<file path="src/rtl/ballot_unit.sv">
// Voter-side ballot unit: arms per issued ballot, debounces three candidate buttons, and emits one clean vote pulse.
// Optional ARMED timeout is built only when BALLOT_UNIT_TIMEOUT_EN is defined.
module ballot_unit #(
    parameter int DB_CYCLES      = 16,
    parameter int PULSE_CYCLES   = 4,
    parameter int GAP_CYCLES     = 20,
    parameter int TIMEOUT_CYCLES = 1024
) (
    input  logic        clk,
    input  logic        rst,
    input  logic        i_ballot_issue,
    input  logic [2:0]  i_btn,
    input  logic        i_close,
    output logic [2:0]  o_vote,
    output logic        o_ready,
    output logic [15:0] o_ballots_cast,
    output logic [7:0]  o_reject_cnt,
    output logic        o_timeout
);

    localparam logic [2:0] ST_IDLE     = 3'd0;
    localparam logic [2:0] ST_ARMED    = 3'd1;
    localparam logic [2:0] ST_DEBOUNCE = 3'd2;
    localparam logic [2:0] ST_PULSE    = 3'd3;
    localparam logic [2:0] ST_GAP      = 3'd4;
    localparam logic [2:0] ST_CLOSED   = 3'd5;

    localparam int CNT_MAX = (DB_CYCLES > PULSE_CYCLES)
                           ? ((DB_CYCLES > GAP_CYCLES) ? DB_CYCLES : GAP_CYCLES)
                           : ((PULSE_CYCLES > GAP_CYCLES) ? PULSE_CYCLES : GAP_CYCLES);
    localparam int CNT_W = $clog2(CNT_MAX) + 1;
    localparam logic [CNT_W-1:0] DB_LAST    = CNT_W'(DB_CYCLES - 1);
    localparam logic [CNT_W-1:0] PULSE_LAST = CNT_W'(PULSE_CYCLES - 1);
    localparam logic [CNT_W-1:0] GAP_LAST   = CNT_W'(GAP_CYCLES - 1);

    logic [2:0]       sync_a, sync_b, s_btn;
    logic [2:0]       state, state_nxt;
    logic [CNT_W-1:0] cnt, cnt_nxt;
    logic [2:0]       code, code_nxt;
    logic             seen, seen_nxt;
    logic             vote_inc, reject_inc;
    logic             multi, onehot;

`ifdef BALLOT_UNIT_TIMEOUT_EN
    localparam int TMO_W = $clog2(TIMEOUT_CYCLES) + 1;
    localparam logic [TMO_W-1:0] TMO_LAST = TMO_W'(TIMEOUT_CYCLES - 1);
    logic [TMO_W-1:0] tmo, tmo_nxt;
    logic             tmo_fire;
`endif

    // Two metastability flops plus a third stage feeding the FSM with a clean s_btn.
    always_ff @(posedge clk or negedge rst) begin
        if (!rst) begin
            sync_a <= '0;
            sync_b <= '0;
            s_btn  <= '0;
        end else begin
            sync_a <= i_btn;
            sync_b <= sync_a;
            s_btn  <= sync_b;
        end
    end

    assign multi  = (s_btn & (s_btn - 3'd1)) != 3'd0;
    assign onehot = (s_btn != 3'd0) && !multi;

    always_comb begin
        state_nxt  = state;
        cnt_nxt    = cnt;
        code_nxt   = code;
        seen_nxt   = 1'b0;
        vote_inc   = 1'b0;
        reject_inc = 1'b0;
`ifdef BALLOT_UNIT_TIMEOUT_EN
        tmo_nxt  = tmo;
        tmo_fire = 1'b0;
`endif
        case (state)
            ST_IDLE: begin
                if (i_close) begin
                    state_nxt = ST_CLOSED;
                end else if (i_ballot_issue) begin
                    state_nxt = ST_ARMED;
`ifdef BALLOT_UNIT_TIMEOUT_EN
                    tmo_nxt = '0;
`endif
                end
            end
            ST_ARMED: begin
                if (i_close) begin
                    state_nxt = ST_CLOSED;
                end else if (onehot) begin
                    code_nxt  = s_btn;
                    cnt_nxt   = '0;
                    state_nxt = ST_DEBOUNCE;
                end else if (multi) begin
                    // seen suppresses recounting while the same multi-press persists
                    reject_inc = !seen;
                    seen_nxt   = 1'b1;
                end else begin
`ifdef BALLOT_UNIT_TIMEOUT_EN
                    if (tmo == TMO_LAST) begin
                        state_nxt = ST_IDLE;
                        tmo_fire  = 1'b1;
                    end else begin
                        tmo_nxt = tmo + 1'b1;
                    end
`endif
                end
            end
            ST_DEBOUNCE: begin
                if (i_close) begin
                    state_nxt = ST_CLOSED;
                end else if (s_btn != code) begin
                    state_nxt = ST_ARMED;
                    cnt_nxt   = '0;
`ifdef BALLOT_UNIT_TIMEOUT_EN
                    tmo_nxt = '0;
`endif
                end else if (cnt == DB_LAST) begin
                    state_nxt = ST_PULSE;
                    cnt_nxt   = '0;
                    vote_inc  = 1'b1;
                end else begin
                    cnt_nxt = cnt + 1'b1;
                end
            end
            ST_PULSE: begin
                if (cnt == PULSE_LAST) begin
                    state_nxt = ST_GAP;
                    cnt_nxt   = '0;
                end else begin
                    cnt_nxt = cnt + 1'b1;
                end
            end
            ST_GAP: begin
                if (cnt != GAP_LAST) begin
                    cnt_nxt = cnt + 1'b1;
                end else if (s_btn == 3'd0) begin
                    state_nxt = i_close ? ST_CLOSED : ST_IDLE;
                end
            end
            ST_CLOSED: begin
                if (!i_close) state_nxt = ST_IDLE;
            end
            default: state_nxt = ST_IDLE;
        endcase
    end

    always_ff @(posedge clk or negedge rst) begin
        if (!rst) begin
            state          <= ST_IDLE;
            cnt            <= '0;
            code           <= '0;
            seen           <= 1'b0;
            o_ready        <= 1'b0;
            o_vote         <= '0;
            o_ballots_cast <= '0;
            o_reject_cnt   <= '0;
        end else begin
            state   <= state_nxt;
            cnt     <= cnt_nxt;
            code    <= code_nxt;
            seen    <= seen_nxt;
            o_ready <= (state_nxt == ST_ARMED) || (state_nxt == ST_DEBOUNCE);
            o_vote  <= (state_nxt == ST_PULSE) ? code_nxt : 3'd0;
            if (vote_inc && (o_ballots_cast != 16'hFFFF)) o_ballots_cast <= o_ballots_cast + 16'd1;
            if (reject_inc && (o_reject_cnt != 8'hFF))    o_reject_cnt   <= o_reject_cnt + 8'd1;
        end
    end

`ifdef BALLOT_UNIT_TIMEOUT_EN
    always_ff @(posedge clk or negedge rst) begin
        if (!rst) begin
            tmo       <= '0;
            o_timeout <= 1'b0;
        end else begin
            tmo       <= tmo_nxt;
            o_timeout <= tmo_fire;
        end
    end
`else
    logic unused_cfg;
    assign unused_cfg = (TIMEOUT_CYCLES > 0);
    assign o_timeout  = 1'b0;
`endif

endmodule

</file>
<file path="config.mk">
export PLATFORM = asap7
export DESIGN_NAME = ballot_unit
export DESIGN_NICKNAME = d
export VERILOG_FILES = /design/src/rtl/ballot_unit.sv
export SDC_FILE = /design/constraint.sdc
export NUM_CORES = 1
export LEC_CHECK = 0
export BUFFER_PORTS_ARGS = -buffer_cell BUFx2_ASAP7_75t_R
export CAP_MARGIN = 5
export CORE_MARGIN = 1
export CORE_UTILIZATION = 58
export CORNER = TC
export DETAILED_ROUTE_END_ITERATION = 12
export GPL_TIMING_DRIVEN = 1
export HOLD_SLACK_MARGIN = 12.0
export PLACE_DENSITY = 0.9
export SYNTH_ARGS = -nofsm -noshare
export SYNTH_HDL_FRONTEND = slang
export SYNTH_SLANG_ARGS = --single-unit
</file>
<file path="constraint.sdc">
# times in ps, capacitances in fF
create_clock -name clk -period 401 [get_ports clk]
set_clock_uncertainty 15 [all_clocks]
set_input_delay 80.2 -clock clk [delete_from_list [all_inputs] [get_ports clk]]
set_output_delay 80.2 -clock clk [all_outputs]
set_load 10 [all_outputs]
</file>
==> flow_summary.ini, run 1 <==
[outcome]
outcome = finished clean

[cells_and_area]
mostFrequentLayoutCells = DFFASRHQNx1 (50), TIEHIx1 (50), INVx1 (49), BUFx2 (44), XNOR2x2 (14)
antennaDiodeCount = 0
area_growth_pct = 19.23
fill_cells = 311
finalNetCount = 343
drive_above_1_share = 0.3056

[worst_setup_path]
end_kind = flip-flop
critPathLaunchType = flip-flop
cp_top_family = simple AND/OR/NAND/NOR gates
critical_path_buf_inv_count = 0
cp_cell_sequence = OR4x2 > OR3x2 > OR5x1 > NAND3x2 > OR3x1 > XNOR2x1
crit_required_ps = 426
cp.arrival_ps = 407
cpPeakStageDelay_ps = 75
cp_slowest_cell = DFFASRHQNx1
crit_fanout = 15
crit_type = flip-flop to flip-flop

[routing]
ant_nets = 0
dr.pass1.iters = 3
wl_um = 592
vias_per_cell = 6.162
vias = 2434
drc = 0
wl_per_cell_um = 1.499
drtIter0Drc = 21

[timing]
period_share = 0.9512
final-hold-violation-count = 0
timing_worst_slew_pin_value_ps = 234.1
slew_headroom = 0.2685
fin_crit_ps = 381.4
rsz0062_at_grt = false
finalSetupViolCount = 0
fmax_ghz = 2.622
setup_ws_ps = 19.57
fin_tns_setup_ps = 0
slew_violations = 0

[global_route]
first_global_vias = 2318
grt_use_total = 0.07613
grt_max_degree = 51
grt.overflow.total = 0
grt_pass1_wl_um = 998

[placed_design]
hpwlAfterDp_um = 449.5
gp_congestion = 0.5658
place_ws_ps = 27.37
portBuffers = 34

[yosys]
yosys_warnings = 1
yosysUniqueCellTypes = 34
syn_inst = 243
synth_top_cell_area_share = 0.5112
ys_seq_area_frac = 0.5112
ys_seq_elements = 50
avgSynthCellArea_um2 = 0.1526
synth_area_leaders = DFFASRHQNx1 (51%), XNOR2x2 (6.1%), INVx1 (5.8%), XNOR2x1 (2.8%), OR3x1 (2.6%)
synth_area_um2 = 37.08
yosysTopAreaCell = DFFASRHQNx1

[clock_network]
clock-sinks = 50
cts.htree.levels = 2
cts_max_path_buffers = 2
clockRootBuffer = BUFx2
insertion_delay_ps = 60
clkTransAtPathRegs_ps = 50
cts_buffers = 5
cts_tree = built
post-cts-setup-buffers = 0

[run]
maxCapViolCount = 0

[power_and_ir_drop]
peakVddDrop_mv = 2.024
pwr_density_cell_nw_per_um2 = 8890
p_leak_nw = 30.68

[floorplan]
start_util = 0.5965
num_rows = 29
ios = 36
die_x_um = 9.995
die_y_um = 9.995
die_area_um2 = 99.90
coreArea_um2 = 62.15

[worst_hold_path]
min_path_type = input port to flip-flop
synth_stat cells:
library cell	instances
OR5x1	5
XNOR2x1	6
INVx1	49
BUFx2	5
AO21x1	8
AND5x1	5
TIELOx1	1
NAND2x1	8
OR2x2	7
OA21x2	4
OR3x1	11
NAND3x1	1
AOI211x1	1
AND3x1	9
NOR3x1	2
OR4x1	5
OAI21x1	7
AOI21x1	5
NAND3x2	1
BUFx6f	1
OA211x2	3
NOR2x1	6
MAJx2	2
AO32x1	3
DFFASRHQNx1	50
XNOR2x2	14
AND4x1	1
OR5x2	1
AND2x2	10
OR4x2	5
OAI22x1	1
OR3x2	4
XOR2x2	1
TIEHIx1	1
flip-flops by register name (all words and copies together) (netlist names):
signal and count:
o_ready 1, s_btn 3, o_ballots_cast 16, o_reject_cnt 8, state 3, cnt 6
seen 1, sync_a 3, o_vote 3, code 3, sync_b 3
routing by layer:
| layer | GRT usage | wire (µm) | vias up |
|---|---|---|---|
| M7 | 0 | 0 | - |
| M6 | 0 | 0 | 0 |
| M5 | 0.02099 | 16 | 0 |
| M4 | 0.02753 | 57 | 20 |
| M3 | 0.1618 | 317 | 145 |
| M2 | 0.1594 | 200 | 1343 |
| M1 | - | - | 926 |
power by group:
part | total, mW | switching [mW] | internal (mW)
clock | 0.0660 | 0.0496 | 0.0164
combinational | 0.160 | 0.0977 | 0.0623
sequential | 0.167 | 0.0281 | 0.139
total | 0.393 | 0.175 | 0.218
through the flow:
| step | std cells | hold WS, ps | power [mW] | util | area (µm²) |
|---|---|---|---|---|---|
| 6_report | 395 | 14.75 | 0.3930 | 0.7112 | 44.21 |
| 5_1_grt | 395 | 12.42 | 0.4064 | 0.7112 | 44.21 |
| 4_1_cts | 393 | 13.55 | 0.3924 | 0.7089 | 44.06 |
| 3_5_place_dp | 382 | 32.38 | 0.3294 | 0.6955 | 43.23 |
| 3_3_place_gp | 382 | 31.79 | 0.3266 | 0.6955 | 43.23 |
| 2_1_floorplan | 292 | 31.63 | 0.3067 | - | 39.22 |
cell families after synthesis:
| family | Yosys count | synth area share |
|---|---|---|
| XOR/XNOR | 21 | 0.09320 |
| other | 2 | 0.002359 |
| buffers and inverters | 55 | 0.07157 |
| AO/OA/AOI/OAI | 32 | 0.09516 |
| flip-flops | 50 | 0.5112 |
| adder cells (fa/ha/maj) | 2 | 0.007078 |
| AND/OR/NAND/NOR | 81 | 0.2194 |
repair_timing:
| action | CTS | global route |
|---|---|---|
| endpoints found under the hold margin | 3 | 2 |
| hold buffers | 3 | 2 |
| resized for setup | 0 | 0 |
final timing paths:
path | start | endpoint | slack [ps] | cells after the start
worst min register to register | sync_b[1] | s_btn[1] | 28 | 1
worst max register to register | o_ballots_cast[2] | o_ballots_cast[12] | 20 | 6
worst min-delay path | i_btn[0] | sync_a[0] | 15 | 2
worst max-delay path | o_ballots_cast[2] | o_ballots_cast[12] | 20 | 6
max in group asynchronous | rst | o_ballots_cast[10] | 277 | 1
min in group asynchronous | rst | cnt[3] | 34 | 1
area by class of cell:
type	instances	area, µm²	area share
sequential	50	18.95	0.4288
tie	51	2.231	0.05046
inverter	49	2.143	0.04848
multi-input combinational	136	15.38	0.3480
tap	58	1.691	0.03826
clock buffer	5	0.3645	0.008245
timing repair buffer	43	3.193	0.07223
clock inverter	3	0.2479	0.005607
No activity file was read; power rests on OpenSTA's default activity.
==> run 2, diff against run 1 <==
- CORE_UTILIZATION: 58 -> 50
- PLACE_DENSITY: 0.9 -> 0.81
==> run 2 against run 1 <==
Compared with the run above:
- combinational power is essentially flat
- first-iteration DRC count grew 24%
- worst setup slack gained 0.31 ps
- critical endpoint is now o_ballots_cast[7]
- largest cell class unchanged
==> flow_summary.ini, run 2 (synthesis gave the netlist of run 1 again) <==
[floorplan]
start_util = 0.5192
ios = 36
num_rows = 31
coreArea_um2 = 71.41
die_y_um = 10.61
die_x_um = 10.61
die_area_um2 = 112.6

[power_and_ir_drop]
p_leak_nw = 31.05
switching_share = 0.4470
pwr_density_cell_nw_per_um2 = 8977
pwr-share-clk = 0.181
internal_power_mw = 0.2213
power_frac_seq = 0.413
p_sw_mw = 0.1789
peakVddDrop_mv = 1.778
comb_power_share = 0.406

[clock_network]
insertion_delay_ps = 60
clock-sinks = 50
cts_buffers = 5
cts_max_path_buffers = 2
clockRootBuffer = BUFx2
cts.htree.levels = 2
clkTransAtPathRegs_ps = 51
hold_buffers = 6
cts_tree = built
cts_resized = 0
post-cts-setup-buffers = 0

[worst_setup_path]
cp_slowest_cell = DFFASRHQNx1
cp_top_family = simple AND/OR/NAND/NOR gates
critPathLaunchType = flip-flop
critical_path_buf_inv_count = 0
end_kind = flip-flop
crit_fanout = 15
crit_required_ps = 432
crit_type = flip-flop to flip-flop
cp_cell_sequence = OR4x2 > OR3x2 > OR5x1 > NAND3x2 > OR5x2 > XNOR2x2
cpPeakStageDelay_ps = 75
cp.arrival_ps = 412

[cells_and_area]
largest_reg_flops = 16
finalNetCount = 345
fill_cells = 388
mostFrequentLayoutCells = DFFASRHQNx1 (50), TIEHIx1 (50), INVx1 (49), BUFx2 (45), XNOR2x2 (14)
reg_top3 = o_ballots_cast: 16 flops, o_reject_cnt: 8 flops, cnt: 6 flops
area_growth_pct = 20.25
largest-register = o_ballots_cast
drive_above_1_share = 0.3097
antennaDiodeCount = 0
stdcell_count = 401

[routing]
route.m4.wl_um = 59
vias = 2374
dr_wl_m3_um = 297
wl_um = 573
drtIter0Drc = 26
m2Wirelength_um = 196
drc = 0
ant_nets = 0
dr.pass1.iters = 3
vias_per_cell = 5.920
wl_per_cell_um = 1.429

[global_route]
grt_max_degree = 51
first_global_vias = 2202
grt.overflow.total = 0
grt_use_total = 0.06660
grt_pass1_wl_um = 974

[outcome]
outcome = finished clean

[timing]
finalSetupViolCount = 0
fin_crit_ps = 381.1
period_share = 0.9504
fin_tns_setup_ps = 0
slew_violations = 0
timing_worst_slew_pin_value_ps = 213.4
rsz0062_at_grt = false
final-hold-violation-count = 0
fmax_ghz = 2.624
slew_headroom = 0.3331

[placed_design]
gp_congestion = 0.5493
dp_cells = 387
hpwlAfterDp_um = 440.2
portBuffers = 34

[run]
maxCapViolCount = 0

[worst_hold_path]
min_path_type = flip-flop to flip-flop
## run 2: cell types whose count changed in the layout (fill, tap and decap cells not counted), sizes merged
| cell | before | now |
|---|---|---|
| BUF | 48 | 50 |
## run 2: final cells by class
cell class	instances	area [µm²]	share of cell area
flip-flops and latches	50	18.95	0.4251
clock buffers	5	0.3645	0.008175
repair buffers	45	3.353	0.07521
tie cells	51	2.231	0.05003
inverters	49	2.143	0.04807
well taps	62	1.808	0.04055
clock inverters	3	0.3499	0.007848
multi-input cells	136	15.38	0.3450
## run 2: path summary, 6_finish.rpt
kind                       cells past startpoint                 to  slack [ps]               from
max reg2reg                                    6  o_ballots_cast[7]          20  o_ballots_cast[2]
max                                            6  o_ballots_cast[7]          20  o_ballots_cast[2]
max in group asynchronous                      1    o_reject_cnt[7]         286                rst
min in group asynchronous                      1             cnt[5]          39                rst
min                                            1           s_btn[0]          25          sync_b[0]
min reg2reg                                    1           s_btn[0]          25          sync_b[0]
## run 2: power groups by stage
stage	sequential (mW)	clock, mW	combinational (mW)
3_5_place_dp	0.170	0	0.161
3_3_place_gp	0.169	0	0.159
2_1_floorplan	0.164	0	0.143
4_1_cts	0.165	0.0744	0.163
6_report	0.165	0.0726	0.163
5_1_grt	0.167	0.0776	0.170
## run 2: layer usage
metal | share of wire | vias to the layer above | GRT usage
M1 | - | 927 | -
M2 | 0.34 | 1312 | 0.1415
M3 | 0.52 | 114 | 0.1378
M4 | 0.10 | 21 | 0.02395
M5 | 0.033 | 0 | 0.02265
M6 | 0 | 0 | 0
M7 | 0 | - | 0
## run 2: worst reg2reg max path: stages (launching register included)
cell and delay [ps]:
DFFASRHQNx1 75, OR4x2 59, OR3x2 50, OR5x1 59, NAND3x2 44, OR5x2 42, XNOR2x2 23
## run 2: stage by stage
stage | util | area, µm² | total power [mW] | hold WS (ps) | setup WS [ps]
after floorplan | - | 39.22 | 0.3067 | 31.63 | 31.16
after global placement | 0.6082 | 43.43 | 0.3285 | 31.70 | 36.03
after detailed placement | 0.6082 | 43.43 | 0.3309 | 32.25 | 28.74
after CTS | 0.6243 | 44.59 | 0.4022 | 25.01 | 19.40
after global routing | 0.6243 | 44.59 | 0.4151 | 22.85 | 7.691
final | 0.6243 | 44.59 | 0.4002 | 25.00 | 19.88
==> run 3, diff against run 2 <==
- REMOVE_ABC_BUFFERS: default -> 1
==> run 3 against run 2 <==
Compared with the run above:
- power increased by 0.74%
- count of clock-buffer cells in the layout increased by 1
- utilization increased by 0.061 points
- highest routed layer unchanged
- non-clock buffer count unchanged
- fmax increased by 1.5%
- worst setup slack improved by 5.7 ps
- combinational power about the same
- cell area about the same
- critical path depth unchanged
- worst hold slack improved by 4.4 ps
- flip-flop and latch count unchanged
==> flow_summary.ini, run 3 (synthesis gave the netlist of run 1 again) <==
[outcome]
outcome = finished clean

[global_route]
grt_use_total = 0.06431
grt_max_degree = 51
grt_pass1_wl_um = 947
grt.overflow.total = 0
first_global_vias = 2247

[floorplan]
ios = 36
coreArea_um2 = 71.41
start_util = 0.5192
die_x_um = 10.61
num_rows = 31
die_area_um2 = 112.6
die_y_um = 10.61

[cells_and_area]
stdcell_count = 401
final_cell_area_um2 = 44.63
largest_reg_flops = 16
finalNetCount = 345
antennaDiodeCount = 0
mostFrequentLayoutCells = DFFASRHQNx1 (50), TIEHIx1 (50), INVx1 (49), BUFx2 (45), XNOR2x2 (14)
area_growth_pct = 20.37
largest-register = o_ballots_cast
drive_above_1_share = 0.3097
fill_cells = 383
reg_top3 = o_ballots_cast: 16 flops, o_reject_cnt: 8 flops, cnt: 6 flops

[timing]
rsz0062_at_grt = false
period_share = 0.9363
fin_tns_setup_ps = 0
slew_violations = 0
fmax_ghz = 2.663
final-hold-violation-count = 0
finalSetupViolCount = 0
slew_headroom = 0.3226
timing_worst_slew_pin_value_ps = 216.8
setup_ws_ps = 25.54
fin_crit_ps = 375.5

[clock_network]
clock-sinks = 50
clkTransAtPathRegs_ps = 47
hold_buffers = 3
post-cts-setup-buffers = 0
cts_buffers = 5
cts_tree = built
clockRootBuffer = BUFx2
cts_resized = 0
insertion_delay_ps = 59
cts_max_path_buffers = 2
cts.htree.levels = 2

[power_and_ir_drop]
p_sw_mw = 0.1745
peakVddDrop_mv = 2.028
power_frac_seq = 0.410
comb_power_share = 0.403
internal_power_mw = 0.2286
pwr_density_cell_nw_per_um2 = 9034
pwr-share-clk = 0.187
p_leak_nw = 31.12
switching_share = 0.4329

[placed_design]
portBuffers = 34
place_ws_ps = 30.82
dp_cells = 387
gp_congestion = 0.5509
hpwlAfterDp_um = 435
placed_area_um2 = 43.43

[worst_setup_path]
cp_slowest_cell = DFFASRHQNx1
crit_fanout = 15
worstSetupStartpoint = o_ballots_cast[2]
critPathLaunchType = flip-flop
end_kind = flip-flop
cpPeakStageDelay_ps = 74
cp.arrival_ps = 410
crit_required_ps = 435
rr_endpoint = o_ballots_cast[7]
crit_type = flip-flop to flip-flop
r2r_setup_slack_ps = 26
r2r_start = o_ballots_cast[2]
worstRegToRegCells = 6
cp_cell_sequence = OR4x2 > OR3x2 > OR5x1 > NAND3x2 > OR5x2 > XNOR2x2

[worst_hold_path]
whs_endpoint = sync_b[1]
hold_depth = 1
min_path_type = flip-flop to flip-flop
hold_start = sync_a[1]

[routing]
ant_nets = 0
dr.pass1.iters = 3
drc = 0
drtIter0Drc = 41
wl_um = 571
wl_per_cell_um = 1.424
vias = 2371
vias_per_cell = 5.913

[run]
maxCapViolCount = 0
==> run 3: cell count changes in the layout (fill, tap and decap cells not counted), sizes merged <==
cell  delta
BUF      +1
INV      -1
==> run 3: cell type report <==
type,instances,area (µm²),share of cell area
Clock buffer,6,0.5686,0.01274
Clock inverter,2,0.1895,0.004247
Inverter,49,2.143,0.04802
Multi-Input combinational cell,136,15.38,0.3447
Sequential cell,50,18.95,0.4247
Tap cell,62,1.808,0.04051
Tie cell,51,2.231,0.04998
Timing Repair Buffer,45,3.353,0.07514
==> run 3: critical path: cells and delay by family (launching register included) <==
| family | cells | cell delay [ps] |
|---|---|---|
| flops | 1 | 74 |
| xor+xnor | 1 | 22 |
| simple gates | 5 | 250 |
==> run 3: per-layer routing <==
metal | GRT usage | up-vias | wire length [µm]
M7 | 0 | - | 0
M6 | 0 | 0 | 0
M5 | 0.02114 | 0 | 18
M4 | 0.02504 | 19 | 51
M3 | 0.1303 | 114 | 292
M2 | 0.1387 | 1312 | 208
M1 | - | 926 | -
==> run 3: per-stage QoR <==
step	util	power (mW)	hold slack, ps
global route	0.6249	0.4170	27.18
finish	0.6249	0.4032	29.42
CTS	0.6219	0.4032	13.05
global placement	0.6082	0.3284	31.65
detailed placement	0.6082	0.3307	32.11
floorplan	-	0.3024	31.63
==> run 3: power by group through the flow <==
stage	Sequential [mW]	Combinational [mW]	Clock, mW
3_5_place_dp	0.170	0.161	0
6_report	0.165	0.162	0.0754
3_3_place_gp	0.169	0.159	0
5_1_grt	0.168	0.169	0.0800
2_1_floorplan	0.167	0.135	0
4_1_cts	0.165	0.162	0.0760
==> run 3: worst max path at each step <==
stage                          to  cells after the start
4_1_cts        o_ballots_cast[13]                      6
2_1_floorplan   o_ballots_cast[7]                      6
6_report        o_ballots_cast[7]                      6
5_1_grt        o_ballots_cast[12]                      6
3_3_place_gp    o_ballots_cast[7]                      6
3_5_place_dp    o_ballots_cast[7]                      6
